**config.mk**
```make
export PLATFORM = ihp-sg13g2
export DESIGN_NAME = ide_cycle_ctrl
export DESIGN_NICKNAME = d
export VERILOG_FILES = /design/src/rtl/ide_cycle_ctrl.sv
export SDC_FILE = /design/constraint.sdc
export NUM_CORES = 1
export LEC_CHECK = 0
export BUFFER_PORTS_ARGS = -buffer_cell sg13g2_buf_4
export CORE_ASPECT_RATIO = 1.5
export CORE_MARGIN = 18
export CORE_UTILIZATION = 53
export DETAILED_ROUTE_END_ITERATION = 6
export PLACE_DENSITY = 0.88
export SLEW_MARGIN = 20
export SYNTH_ARGS = -nofsm -noshare
export SYNTH_HDL_FRONTEND = slang
export SYNTH_SLANG_ARGS = --single-unit
```
**constraint.sdc**
```tcl
create_clock -name CLKCPU -period 1.4 [get_ports CLKCPU]
set_input_delay 0.07 -clock CLKCPU [delete_from_list [all_inputs] [get_ports CLKCPU]]
set_output_delay 0.07 -clock CLKCPU [all_outputs]
set_load 0.005 [all_outputs]
```
**src/rtl/ide_cycle_ctrl.sv**
```systemverilog
// ATA PIO cycle engine for 68030 accesses to the IDE window $DA0000-$DA3FFF.
// Generates chip selects, register address, IOR/IOW, buffer control and 16-bit DSACK.
module ide_cycle_ctrl #(
    parameter int SETUP_CYC     = 2,
    parameter int STROBE_CYC    = 6,
    parameter int HOLD_CYC      = 1,
    parameter int IORDY_TIMEOUT = 255
) (
    input  logic        CLKCPU,
    input  logic        RESET,
    input  logic        AS20,
    input  logic        DS20,
    input  logic        RW,
    input  logic [31:0] A,
    input  logic        IORDY,
    output logic        ACCESS,
    output logic        IDE_CS0,
    output logic        IDE_CS1,
    output logic [2:0]  IDE_A,
    output logic        IDE_IOR,
    output logic        IDE_IOW,
    output logic        IDE_DBEN,
    output logic        IDE_DIR,
    output logic        RD_LATCH,
    output logic [1:0]  DSACK,
    output logic        TIMEOUT
);

    localparam logic [2:0] S_IDLE   = 3'd0;
    localparam logic [2:0] S_SETUP  = 3'd1;
    localparam logic [2:0] S_STROBE = 3'd2;
    localparam logic [2:0] S_HOLD   = 3'd3;
    localparam logic [2:0] S_ACK    = 3'd4;

    localparam logic [3:0] SETUP_LAST  = 4'(SETUP_CYC - 1);
    localparam logic [3:0] STROBE_LAST = 4'(STROBE_CYC - 1);
    localparam logic [3:0] HOLD_LAST   = 4'(HOLD_CYC - 1);
    localparam logic [7:0] IORDY_LAST  = 8'(IORDY_TIMEOUT);

    logic [2:0] state_q, state_d;
    logic [3:0] phase_q, phase_d;
    logic [7:0] iordy_q, iordy_d;
    logic       rw_q, rw_d, sel_q, sel_d, dummy_q, dummy_d;
    logic       abort_q, abort_d, armed_q, armed_d, timeout_q, timeout_d;
    logic [2:0] addr_q, addr_d;

    logic       cs0_q, cs0_d, cs1_q, cs1_d, ior_q, ior_d, iow_q, iow_d;
    logic       dben_q, dben_d, dir_q, dir_d, rd_latch_q, rd_latch_d;
    logic [2:0] ide_a_q, ide_a_d;
    logic [1:0] dsack_q, dsack_d;

    logic window, active, drive_on;
    logic unused_inputs;

    assign unused_inputs = ^{DS20, A[11:5], A[1:0]};

    // The whole $DA0000-$DA3FFF window answers ACCESS; only A[13]=1 reaches the drive.
    assign window = (A[31:14] == {16'h00DA, 2'b00}) && !AS20;
    assign ACCESS = !window;
    assign active = (state_q == S_SETUP) || (state_q == S_STROBE) || (state_q == S_HOLD);

    always_comb begin
        state_d   = state_q;
        phase_d   = phase_q;
        iordy_d   = iordy_q;
        rw_d      = rw_q;
        sel_d     = sel_q;
        addr_d    = addr_q;
        dummy_d   = dummy_q;
        abort_d   = abort_q || (AS20 && active);
        armed_d   = AS20 ? 1'b1 : armed_q;
        timeout_d = timeout_q;
        case (state_q)
            S_IDLE: begin
                if (window && armed_q) begin
                    armed_d = 1'b0;
                    abort_d = 1'b0;
                    rw_d    = RW;
                    sel_d   = A[12];
                    addr_d  = A[4:2];
                    dummy_d = !A[13];
                    phase_d = 4'd0;
                    iordy_d = 8'd0;
                    state_d = A[13] ? S_SETUP : S_ACK;
                end
            end
            S_SETUP: begin
                if (phase_q == SETUP_LAST) begin
                    phase_d = 4'd0;
                    state_d = S_STROBE;
                end else begin
                    phase_d = phase_q + 4'd1;
                end
            end
            S_STROBE: begin
                // IORDY only matters once the minimum strobe width has elapsed.
                if (phase_q != STROBE_LAST) begin
                    phase_d = phase_q + 4'd1;
                end else if (IORDY || (iordy_q == IORDY_LAST)) begin
                    phase_d = 4'd0;
                    iordy_d = 8'd0;
                    state_d = S_HOLD;
                    if (!IORDY) begin
                        timeout_d = 1'b1;
                    end
                end else begin
                    iordy_d = iordy_q + 8'd1;
                end
            end
            S_HOLD: begin
                if (phase_q == HOLD_LAST) begin
                    phase_d = 4'd0;
                    state_d = (abort_q || AS20) ? S_IDLE : S_ACK;
                end else begin
                    phase_d = phase_q + 4'd1;
                end
            end
            S_ACK: begin
                if (AS20) begin
                    state_d = S_IDLE;
                end
            end
            default: state_d = S_IDLE;
        endcase
    end

    // Outputs follow the state one clock later; the ACK exit reacts to AS20 directly.
    always_comb begin
        drive_on   = active || ((state_q == S_ACK) && rw_q && !dummy_q && !AS20);
        cs0_d      = !(active && !sel_q);
        cs1_d      = !(active && sel_q);
        ide_a_d    = active ? addr_q : 3'd0;
        ior_d      = !((state_q == S_STROBE) && rw_q);
        iow_d      = !((state_q == S_STROBE) && !rw_q);
        dben_d     = !drive_on;
        dir_d      = drive_on && rw_q;
        rd_latch_d = (state_q == S_STROBE) && (state_d == S_HOLD) && rw_q;
        dsack_d    = ((state_q == S_ACK) && !AS20) ? 2'b01 : 2'b11;
    end

    always_ff @(posedge CLKCPU) begin
        if (RESET) begin
            state_q    <= S_IDLE;
            phase_q    <= 4'd0;
            iordy_q    <= 8'd0;
            rw_q       <= 1'b0;
            sel_q      <= 1'b0;
            addr_q     <= 3'd0;
            dummy_q    <= 1'b0;
            abort_q    <= 1'b0;
            armed_q    <= 1'b1;
            timeout_q  <= 1'b0;
            cs0_q      <= 1'b1;
            cs1_q      <= 1'b1;
            ide_a_q    <= 3'd0;
            ior_q      <= 1'b1;
            iow_q      <= 1'b1;
            dben_q     <= 1'b1;
            dir_q      <= 1'b0;
            rd_latch_q <= 1'b0;
            dsack_q    <= 2'b11;
        end else begin
            state_q    <= state_d;
            phase_q    <= phase_d;
            iordy_q    <= iordy_d;
            rw_q       <= rw_d;
            sel_q      <= sel_d;
            addr_q     <= addr_d;
            dummy_q    <= dummy_d;
            abort_q    <= abort_d;
            armed_q    <= armed_d;
            timeout_q  <= timeout_d;
            cs0_q      <= cs0_d;
            cs1_q      <= cs1_d;
            ide_a_q    <= ide_a_d;
            ior_q      <= ior_d;
            iow_q      <= iow_d;
            dben_q     <= dben_d;
            dir_q      <= dir_d;
            rd_latch_q <= rd_latch_d;
            dsack_q    <= dsack_d;
        end
    end

    assign IDE_CS0  = cs0_q;
    assign IDE_CS1  = cs1_q;
    assign IDE_A    = ide_a_q;
    assign IDE_IOR  = ior_q;
    assign IDE_IOW  = iow_q;
    assign IDE_DBEN = dben_q;
    assign IDE_DIR  = dir_q;
    assign RD_LATCH = rd_latch_q;
    assign DSACK    = dsack_q;
    assign TIMEOUT  = timeout_q;

endmodule

```
* After elaboration in Yosys (flattened, before gate mapping)
Cells that the tools add are included.
** Storage, ports and cells
- Register bits :: 36
- Memories :: 0
- Word-level logic and storage cells :: 101
- Bits in latches :: 0
- Bits in read-only memories :: 0
- Output and inout port bits :: 14
- Bits in writable memories :: 0
- Input bits :: 38
** Operators by class
- Reductions and logical operators :: 40
- $lt $le $gt $ge :: 0
- Divide/modulo/power cells :: 0
- Equal/unequal tests :: 12
- Multipliers :: 0
- Add/subtract/negate cells :: 2
- Bitwise gates (word level) :: 3
- Shift-type cells :: 0
- Mux-type cells :: 25
** Operators with widths (number)
- $mux 3 :: 8
- $mux 8 :: 3
- $mux 4 :: 5
- $eq 18x10->1 const B :: 1
- $pmux 4 s4 :: 1
- $pmux 8 s2 :: 1
- $pmux 3 s5 :: 1
- $logic_and 1x1->1 :: 14
- $logic_not 1->1 :: 11
- $eq 3x2->1 const B :: 3
- $add 8x1->8 const B :: 1
- $eq 8x8->1 const B :: 1
- $logic_or 1x1->1 :: 6
- $reduce_and 3->1 :: 2
- $mux 1 :: 5
- $add 4x1->4 const B :: 1
- $eq 4x1->1 const B :: 1
- $logic_not 4->1 :: 1
- $ne 2x2->1 const B :: 2
- $ne 4x3->1 const B :: 1
- $reduce_and 4->1 :: 1
- $reduce_bool 4->1 :: 1
- $eq 3x1->1 const B :: 1
- $eq 3x3->1 const B :: 1
- other kinds (7) :: 9

* Longest topological paths before layout
Gate-level depths: netlist (run 1).
- Word-level depth :: 8
- Depth in mapped cells :: 8

* Worst setup path after synthesis (run 1)
OpenSTA, ideal clock, no wires.
- Path type :: reg-to-reg
- Start point :: reg state_q[1]
- End point :: reg phase_q[3]
- Library setup time :: 0.138 ns
- Data required time :: 1.262 ns
- Arrival :: 1.071 ns
- Slack :: 0.191 ns
- Cell stages (with the launch flop) :: 7
- Buffers on the path :: 1
- Path through :: dfrbpq_1 > nand2b_1 > nor4_1 > nand3_1 > buf_1 > and3_1 > a221oi_1
** On the way
- Longest elaborated chain between the ends :: 3
- Elaborated cells between the ends (all ways) :: 9
** Ends and longest elaborated chain
- start, declared :: line 40 : logic [2:0] state_q, state_d;
- start signal, assigned :: line 163 : state_q <= state_d;
- $eq 3x2->1 (tied with other cells) :: line 73 : case (state_q)
- $ne 3x3->1 (no source line) (tied with other cells)
- $reduce_and 3->1 (no source line)
- end signal, assigned :: line 164 : phase_q <= phase_d;
- end, declared :: line 41 : logic [3:0] phase_q, phase_d;
Parallel ways exist; a longest one is shown, timed or not.
A chain may end at the register's enable or synchronous reset.

* Worst setup path in the final report (run 1)
- Start point :: reg state_q[1]
- End point :: reg iordy_q[6]
** On the way
- Longest elaborated chain between the ends :: 3
- Elaborated cells between the ends (all ways) :: 7
** Ends and longest elaborated chain
- $eq 3x2->1 / $logic_not 3->1 (equally long branches) :: line 73
- $ne 2x2->1 (no source line) / $reduce_bool 2->1 (equally long branches)
- $reduce_and 3->1 (no source line)
- end signal, assigned :: line 165 : iordy_q <= iordy_d;
- end, declared :: line 42 : logic [7:0] iordy_q, iordy_d;
Parallel ways exist; a longest one is shown, timed or not.

==> results of run 1 <==
## cells by family after synthesis
logic type | Yosys count | share of synthesized area [%]
flip-flops | 35 | 53.8
AND/OR/NAND/NOR | 94 | 28.2
XOR/XNOR | 1 | 0.456
AO/OA/AOI/OAI | 42 | 12.9
other | 1 | 0.228
multiplexers | 1 | 0.569
buffers and inverters | 20 | 3.87
## critical path, stage by stage (launching register included)
cell and delay [ns]:
dfrbpq_1 0.25, nand2b_1 0.10, nor4_1 0.19, nand3_1 0.17, buf_1 0.17, or3_1 0.17
a21oi_1 0.08
## worst max-delay path by stage
stage / startpoint / endpoint / depth (start not counted)
finish: state_q[1]$_SDFF_PP0_ / iordy_q[6]$_SDFFE_PP0P_ / 6
detailed placement: A[29] / addr_q[2]$_SDFFE_PP0P_ / 8
global placement: A[29] / addr_q[1]$_SDFFE_PP0P_ / 8
CTS: state_q[1]$_SDFF_PP0_ / iordy_q[6]$_SDFFE_PP0P_ / 6
floorplan: state_q[1]$_SDFF_PP0_ / phase_q[3]$_SDFFE_PP0P_ / 6
global route: state_q[1]$_SDFF_PP0_ / iordy_q[6]$_SDFFE_PP0P_ / 6
## area by class of cell
cell class	instances	area [sq um]
tie	36	261
clock buffer	9	131
clock inverter	5	27.2
sequential	35	1710
timing repair buffer	58	731
multi-input combinational	138	1340
inverter	14	76.2
fill	267	1420
## per-stage QoR
step,total power [mW],area [sq um],hold WS [ns],cells
after floorplan,1.36,3440,0.142,229
after detailed placement,1.41,4090,0.221,279
after CTS,1.89,4280,0.0172,295
final,1.87,4280,0.0254,295
after global placement,1.40,4090,0.219,279
after global routing,1.94,4280,0.00937,295
## flip-flops by register name (all words and copies together), names as in the netlist
register and flops:
IDE_CS0 1, iordy_q 8, DSACK 1, IDE_IOR 1
abort_q 1, armed_q 1, phase_q 4, IDE_DBEN 1
state_q 3, IDE_A 3, IDE_DIR 1, IDE_CS1 1
IDE_IOW 1, RD_LATCH 1, addr_q 3, TIMEOUT 1
dummy_q 1, sel_q 1, rw_q 1
## cell usage in the layout, fill, tap and decap left out, types with 4 or more instances in the layout
master and count:
a21oi_1 21, nand3_1 5, nor2_1 18, a221oi_1 4, o21ai_1 15, and2_1 5, nor2b_1 6, and3_1 6
inv_1 19, tiehi 36, nand2b_1 8, nand2_1 20, or3_1 4, buf_1 15, dfrbpq_1 35, nand3b_1 4
buf_4 49
## routing by layer
metal | up-vias | GRT usage (%) | routed length [um] | share of wire (%)
Metal1 | 863 | - | - | -
Metal2 | 662 | 20.3 | 3460 | 58
Metal3 | 49 | 9.35 | 2290 | 38
Metal4 | 0 | 0 | 247 | 4.1
Metal5 | - | 0 | 0 | 0
## report_power, final
part	total (mW)	internal [mW]	switching, mW
clock	0.476	0.246	0.231
combinational	0.0739	0.0431	0.0308
sequential	1.32	1.32	0.000000302
## timing repair
item | in CTS | in global routing
hold buffers | 2 | 0
hold endpoints to repair | 3 | 0
endpoints found under the setup margin | 0 | 1
==> impl_metrics.yaml, run 1 <==
timing:
  fin_worst_skew_ns: 0.00705
  rsz0062_at_grt: "false"
  setup_viol: 0
  setup_tns_ns: 0
  maxSlewViolCount: 0
  fanout_violations: 0
  period_minus_slack_ns: 1.27
  layout_setup_ws_ns: 0.128
  worstMarginPinSlew_ns: 0.197
  slew_headroom_pct: 92.1
  max_freq_mhz: 786
  min_period_over_period_pct: 90.8
  hold_viol: 0
clock_network:
  clockRootBuffer: "buf_4"
  cts_tree: "done"
  ctsResizeCount: 0
  cts_setup_buffers: 0
  clockBufferDepth: 2
  cts_sinks: 35
  htree_levels: 3
  numCtsBuffers: 9
  clock_latency_ns: 0.22
  clkSlewWorstSetupHoldPaths_ns: 0.04
drt:
  antenna_left: 0
  num_vias: 1574
  drc: 0
  dr.pass1.iters: 4
  wl_per_cell_um: 20.4
  via_per_inst: 5.34
  drt-initial-drc-count: 118
  wirelength_um: 6010
place:
  place_hpwl_um: 4770
  io_buffers: 40
  gp_congestion: 0.549
  place_ws_ns: 0.0557
synthesis:
  ys_types: 28
  synthCells: 194
  ys.flop_type: "dfrbpq_1"
  synth.area.top_cells: "dfrbpq_1, a21oi_1, nand2_1, o21ai_1, nor2_1"
  ys_seq_area_share_pct: 53.8
  synth-seq-cells: 35
  syn_area_sq_mm: 0.00319
  synth_top_area_cell: "dfrbpq_1"
  synth_commonest_cells: "dfrbpq_1, a21oi_1, nand2_1"
  synth.avg_cell_area_sq_um: 16.4
  netlist.area_leader.share_pct: 53.8
  yosys_warnings: 1
  yosysMostFrequentCell: "dfrbpq_1"
global_routing:
  grt_overflow: 0
  antenna_found_initial: 0
  grt_pass1_vias: 1587
  grt.total_usage_pct: 7.14
  grt_max_degree: 9
  grt_pass1_wl_um: 9910
final_layout:
  utilization_pct: 75.1
  nNetsFinal: 330
  antenna_cells: 0
  drive_gt1_share_pct: 18.0
  area_delta_synth_final_pct: 34.4
hold_path:
  hp-start: "A[3]"
  hp-class: "input pin to flip-flop"
  min_to: "addr_q[1]$_SDFFE_PP0P_"
  min_path_cells: 3
floorplanning:
  fp.dieH_um: 131
  initial_core_util_pct: 55.9
  coreArea_sq_mm: 0.00570
  nWellTaps: 0
  die_w_um: 99.3
  placementRows: 24
  ios: 52
  die-area_sq_mm: 0.0130
pwr:
  total_leakage_power_nw: 111
  irDropWorstVdd_mv: 4.78
  powerDensity_mw_per_mm2: 437
setup_path:
  crit_required_ns: 1.48
  criticalPathCategory: "flip-flop to flip-flop"
  rr_endpoint: "iordy_q[6]$_SDFFE_PP0P_"
  r2r_slack_ns: 0.13
  cp_data_arrival_time_ns: 1.36
  rr_startpoint: "state_q[1]$_SDFF_PP0_"
  end_kind: "flip-flop"
  critPathLaunchType: "flip-flop"
  r2r_cells: 6
  crit_fanout: 7
flow_run:
  maxCapViolCount: 0
status:
  outcome: "finished clean"
Note: power is estimated with default switching activity, not from simulation.
==> run 2: changes to the inputs <==
Settings changed: CAP_MARGIN set to 20, CORE_MARGIN 18 to 22, MAX_ROUTING_LAYER set to Metal4.
==> run 2 against run 1 <==
Setup slack better by 0.016 ns; utilization is 0.13 points higher; first-iteration DRC count decreased by 24%; critical path depth did not move; largest cell class unchanged; fmax is 1.3% higher; hold slack improved by 0.0018 ns; routed wire length increased by 2.1%; sequential share of layout area decreased by 0.068 points; largest power group unchanged; combinational power is essentially flat; cell count increased by 0.34%.
==> impl_metrics.yaml, run 2 (synthesized netlist as in run 1, its figures left out) <==
clock_network:
  numCtsBuffers: 9
  clockRootBuffer: "buf_4"
  clockBufferDepth: 2
  cts_setup_buffers: 0
  cts_tree: "done"
  clkSlewWorstSetupHoldPaths_ns: 0.04
  clock_latency_ns: 0.22
  htree_levels: 3
  cts_sinks: 35
setup_path:
  criticalPathCategory: "flip-flop to flip-flop"
  end_kind: "flip-flop"
  crit_required_ns: 1.49
  critPathSlowestCell: "dfrbpq_1"
  r2r_slack_ns: 0.14
  crit_fanout: 7
  r2r_cells: 6
  path_cells: "or2_1 > nor4_1 > nand3_1 > buf_1 > or3_1 > a21oi_1"
  critPathLaunchType: "flip-flop"
  cp_num_buf_inv: 1
  cp_data_arrival_time_ns: 1.35
  cp_slowest_stage_delay_ns: 0.22
  rr_endpoint: "iordy_q[6]$_SDFFE_PP0P_"
  rr_startpoint: "phase_q[3]$_SDFFE_PP0P_"
  crit_family: "simple AND/OR/NAND/NOR gates"
floorplanning:
  initial_core_util_pct: 55.9
  die_w_um: 107
  ios: 52
  nWellTaps: 0
  die-area_sq_mm: 0.0149
  fp.dieH_um: 139
  coreArea_sq_mm: 0.00570
  placementRows: 24
final_layout:
  fin_area_sq_mm: 0.00429
  multi_input_comb_area_sq_mm: 0.00134
  top_regs: "iordy_q (8), phase_q (4)"
  nFillCells: 260
  max_flop_register: "iordy_q"
  mostFrequentLayoutCells: "buf_4, tiehi, dfrbpq_1"
  stdcell_count: 296
  area_delta_synth_final_pct: 34.6
  nNetsFinal: 331
  largest_register_ffs: 8
  regArea_sq_mm: 0.00171
  antenna_cells: 0
  utilization_pct: 75.2
  drive_gt1_share_pct: 17.9
  layout_commonest_cell: "buf_4"
global_routing:
  grt_overflow: 0
  grtUsagemetal2_pct: 16.7
  grt_pass1_vias: 1585
  grt_use_metal3_pct: 8.67
  antenna_found_initial: 0
  grt.total_usage_pct: 8.52
  grt-busiest-layer: "Metal2"
  grt_use_metal4_pct: 0.192
  grt_pass1_wl_um: 9690
  grt_max_degree: 9
timing:
  fanout_violations: 0
  layout_setup_ws_ns: 0.144
  setup_tns_ns: 0
  period_minus_slack_ns: 1.26
  fin_worst_skew_ns: 0.00596
  holdWs_ns: 0.0272
  slew_headroom_pct: 92.1
  rsz0062_at_grt: "false"
  worstMarginPinSlew_ns: 0.199
  min_period_over_period_pct: 89.7
  max_freq_mhz: 796
  setup_viol: 0
  hold_viol: 0
  maxSlewViolCount: 0
pwr:
  p_clk_share_pct: 25.4
  p_total_mw: 1.87
  powerDensity_mw_per_mm2: 436
  total_leakage_power_nw: 112
  power_frac_seq_pct: 70.7
  p_int_mw: 1.61
  swShare_pct: 13.8
  p_sw_mw: 0.259
  power_frac_comb_pct: 4.0
  irDropWorstVdd_mv: 2.28
drt:
  dr.pass1.iters: 4
  antenna_left: 0
  via_per_inst: 5.23
  wl_per_cell_um: 20.7
  drt-initial-drc-count: 90
  drc: 0
  num_vias: 1548
  wirelength_um: 6130
flow_run:
  maxCapViolCount: 0
place:
  place_ws_ns: 0.0707
  io_buffers: 40
  gp_congestion: 0.717
  place_inst: 280
  dpl_cell_area_sq_mm: 0.00410
  place_hpwl_um: 5020
hold_path:
  min_to: "addr_q[1]$_SDFFE_PP0P_"
  hp-start: "A[3]"
  hp-class: "input pin to flip-flop"
  min_path_cells: 3
status:
  outcome: "finished clean"
run 2: cell count changes in the layout (fill, tap and decap cells not counted):
cell / previous run / this run
buf_1: 15 / 16
run 2: what timing repair did:
| item | in CTS | in global routing |
|---|---|---|
| endpoints found under the hold margin | 0 | 2 |
| gates resized for setup | 0 | 0 |
| hold buffers | 0 | 2 |
run 2: power by group through the flow:
stage          registers (mW)  logic (mW)  clock network, mW
2_1_floorplan            1.34      0.0204                  0
3_3_place_gp             1.34      0.0678                  0
3_5_place_dp             1.34      0.0689                  0
4_1_cts                  1.32      0.0690              0.486
5_1_grt                  1.32      0.0806              0.535
6_report                 1.32      0.0739              0.474
run 2: tightest hold or removal path, delay by kind of cell:
kind / cells / cell delay, ns
and+or+nand+nor: 1 / 0.03
AOI/OAI and AO/OA: 1 / 0.05
buffers and inverters: 1 / 0.06
run 2: cell type report:
class,count,area share (%)
clock buffer,9,3.05
multi-input combinational,138,31.3
clock inverter,5,0.635
timing repair buffer,59,17.2
inverter,14,1.78
tie,36,6.09
sequential,35,40.0
run 2: worst max path at each step:
stage	end	slack, ns	depth (start not counted)	from
5_1_grt	iordy_q[1]$_SDFFE_PP0P_	0.05	6	state_q[1]$_SDFF_PP0_
6_report	iordy_q[6]$_SDFFE_PP0P_	0.14	6	phase_q[3]$_SDFFE_PP0P_
3_5_place_dp	addr_q[0]$_SDFFE_PP0P_	0.07	8	AS20
2_1_floorplan	phase_q[3]$_SDFFE_PP0P_	0.19	6	state_q[1]$_SDFF_PP0_
3_3_place_gp	addr_q[0]$_SDFFE_PP0P_	0.09	8	A[29]
4_1_cts	iordy_q[6]$_SDFFE_PP0P_	0.16	6	phase_q[3]$_SDFFE_PP0P_
run 2: per-layer routing:
layer   up-vias  wire length (um)
Metal5        -                 0
Metal4        0               156
Metal3       30              2380
Metal2      654              3590
Metal1      864                 -
==> run 3: changes to the inputs <==
Settings changed: ABC_AREA set to 1, BUFFER_PORTS_ARGS -buffer_cell sg13g2_buf_4 to -buffer_cell sg13g2_buf_2.
==> run 3 against run 2 <==
Cell area shrank 3.6%; combinational power is 5.1% lower; synthesized cell count grew 13%; utilization down 7.1 points; hold slack lost 0.0053 ns; total power hardly changed; setup slack better by 0.086 ns; via count grew 2.0%; highest routed layer unchanged.
==> impl_metrics.yaml, run 3 <==
status:
  outcome: "finished clean"
pwr:
  powerDensity_mw_per_mm2: 451
  irDropWorstVdd_mv: 5.14
  total_leakage_power_nw: 136
timing:
  fin_worst_skew_ns: 0.00570
  period_minus_slack_ns: 1.17
  setup_tns_ns: 0
  rsz0062_at_grt: "false"
  worstMarginPinSlew_ns: 0.225
  slew_headroom_pct: 91.0
  setup_viol: 0
  fanout_violations: 0
  min_period_over_period_pct: 83.5
  maxSlewViolCount: 0
  hold_viol: 0
  max_freq_mhz: 855
place:
  gp_congestion: 0.616
  place_hpwl_um: 4970
  io_buffers: 40
  dpl_cell_area_sq_mm: 0.00393
global_routing:
  grt_max_degree: 9
  grt_pass1_wl_um: 9290
  grt_pass1_vias: 1498
  antenna_found_initial: 0
  grt_overflow: 0
  grt.total_usage_pct: 7.96
setup_path:
  cp_data_arrival_time_ns: 1.26
  crit_required_ns: 1.49
  crit_fanout: 8
  critPathLaunchType: "flip-flop"
  criticalPathCategory: "flip-flop to flip-flop"
  r2r_slack_ns: 0.23
  end_kind: "flip-flop"
synthesis:
  netlist.area_leader.share_pct: 51.4
  synthCells: 220
  ys.flop_type: "dfrbpq_1"
  synth.avg_cell_area_sq_um: 15.2
  synth.area.top_cells: "dfrbpq_1, nand2_1, a21oi_1, nand3_1, nor2_1"
  synth_commonest_cells: "dfrbpq_1, nand2_1, inv_1"
  yosys_warnings: 1
  ys_seq_area_share_pct: 51.4
  synth-seq-cells: 35
  yosysMostFrequentCell: "dfrbpq_1"
  synth_top_area_cell: "dfrbpq_1"
  ys_types: 29
  syn_area_sq_mm: 0.00333
clock_network:
  cts_setup_buffers: 0
  clkSlewWorstSetupHoldPaths_ns: 0.04
  numCtsBuffers: 9
  clock_latency_ns: 0.21
  cts_sinks: 35
  cts_tree: "done"
  cts_hold_buf: 2
  htree_levels: 3
  clockBufferDepth: 2
  ctsResizeCount: 0
  clockRootBuffer: "buf_4"
final_layout:
  fin_area_sq_mm: 0.00414
  top_regs: "iordy_q (8), phase_q (4)"
  layout_commonest_cell: "buf_2"
  largest_register_ffs: 8
  nNetsFinal: 347
  drive_gt1_share_pct: 23.7
  regArea_sq_mm: 0.00171
  nFillCells: 322
  mostFrequentLayoutCells: "buf_2, tiehi, dfrbpq_1"
  multi_input_comb_area_sq_mm: 0.00137
  max_flop_register: "iordy_q"
  antenna_cells: 0
  area_delta_synth_final_pct: 24.0
drt:
  via_per_inst: 5.06
  drc: 0
  wl_metal3_um: 1970
  drt-metal2-wl_um: 4020
  antenna_left: 0
  wirelength_um: 6140
  dr.pass1.iters: 4
  num_vias: 1579
  wl_per_cell_um: 19.7
  drt-initial-drc-count: 119
  dr_wl_metal4_um: 149
floorplanning:
  fp.dieH_um: 141
  placementRows: 25
  die-area_sq_mm: 0.0154
  coreArea_sq_mm: 0.00608
  nWellTaps: 0
  ios: 52
  die_w_um: 109
  initial_core_util_pct: 54.9
flow_run:
  maxCapViolCount: 0
hold_path:
  hp-class: "input pin to flip-flop"
==> run 3: changes by cell type after synthesis, moves of 5 or more <==
cell,previous run,this run
nand2_1,20,29
nand3_1,5,16
nand2_2,0,7
nor3_1,2,7
and3_1,6,0
inv_1,14,26
nor2_2,1,7
xnor2_1,0,5
==> run 3: worst max-delay path: stages (launching register included) <==
cell	delay, ns
dfrbpq_1	0.24
inv_1	0.06
nand2_1	0.05
inv_1	0.05
nand3_1	0.12
nor2_2	0.18
buf_2	0.18
o21ai_1	0.09
a21oi_2	0.07
==> run 3: area by class of cell <==
| class | instances | area share [%] |
|---|---|---|
| flip-flops and latches | 35 | 41.4 |
| inverters | 30 | 4.30 |
| clock buffers | 9 | 3.16 |
| repair buffers | 49 | 11.1 |
| multi-input cells | 148 | 33.1 |
| clock inverters | 5 | 0.658 |
| tie cells | 36 | 6.32 |
==> run 3: report_power, final <==
part           internal, mW  switching, mW
clock network         0.246          0.231
registers              1.32    0.000000386
logic                0.0315         0.0385
total                  1.60          0.269
==> run 3: path summary, 6_finish.rpt <==
path,from,endpoint,depth (start not counted)
min,A[2],addr_q[0]$_SDFFE_PP0P_,3
max reg2reg,state_q[2]$_SDFF_PP0_,addr_q[1]$_SDFFE_PP0P_,8
max,state_q[2]$_SDFF_PP0_,addr_q[1]$_SDFFE_PP0P_,8
min reg2reg,addr_q[2]$_SDFFE_PP0P_,IDE_A[2]$_SDFF_PP0_,1
==> run 3: cell families after synthesis <==
logic type,Yosys count,synth area share (%)
and+or+nand+nor,106,27.9
buffers and inverters,36,7.35
AOI/OAI and AO/OA,35,10.1
DFF,35,51.4
xor gates and xnor gates,7,3.05
other,1,0.218
==> run 3: through the flow <==
stage / instances / utilization, % / power, mW / hold WS [ns] / worst slack [ns]
after global routing: 312 / 68.1 / 1.92 / 0.00430 / 0.132
after global placement: 295 / 64.7 / 1.40 / 0.231 / 0.271
final: 312 / 68.1 / 1.87 / 0.0219 / 0.231
after floorplan: 255 / - / 1.37 / 0.169 / 0.449
after CTS: 311 / 67.8 / 1.88 / 0.00443 / 0.236
after detailed placement: 295 / 64.7 / 1.40 / 0.233 / 0.209
==> run 3: per-layer routing <==
metal / track usage (%) / up-vias / share of wire, %
Metal1: - / 880 / -
Metal2: 17.9 / 673 / 65
Metal3: 6.53 / 26 / 32
Metal4: 0 / 0 / 2.4
Metal5: - / - / 0
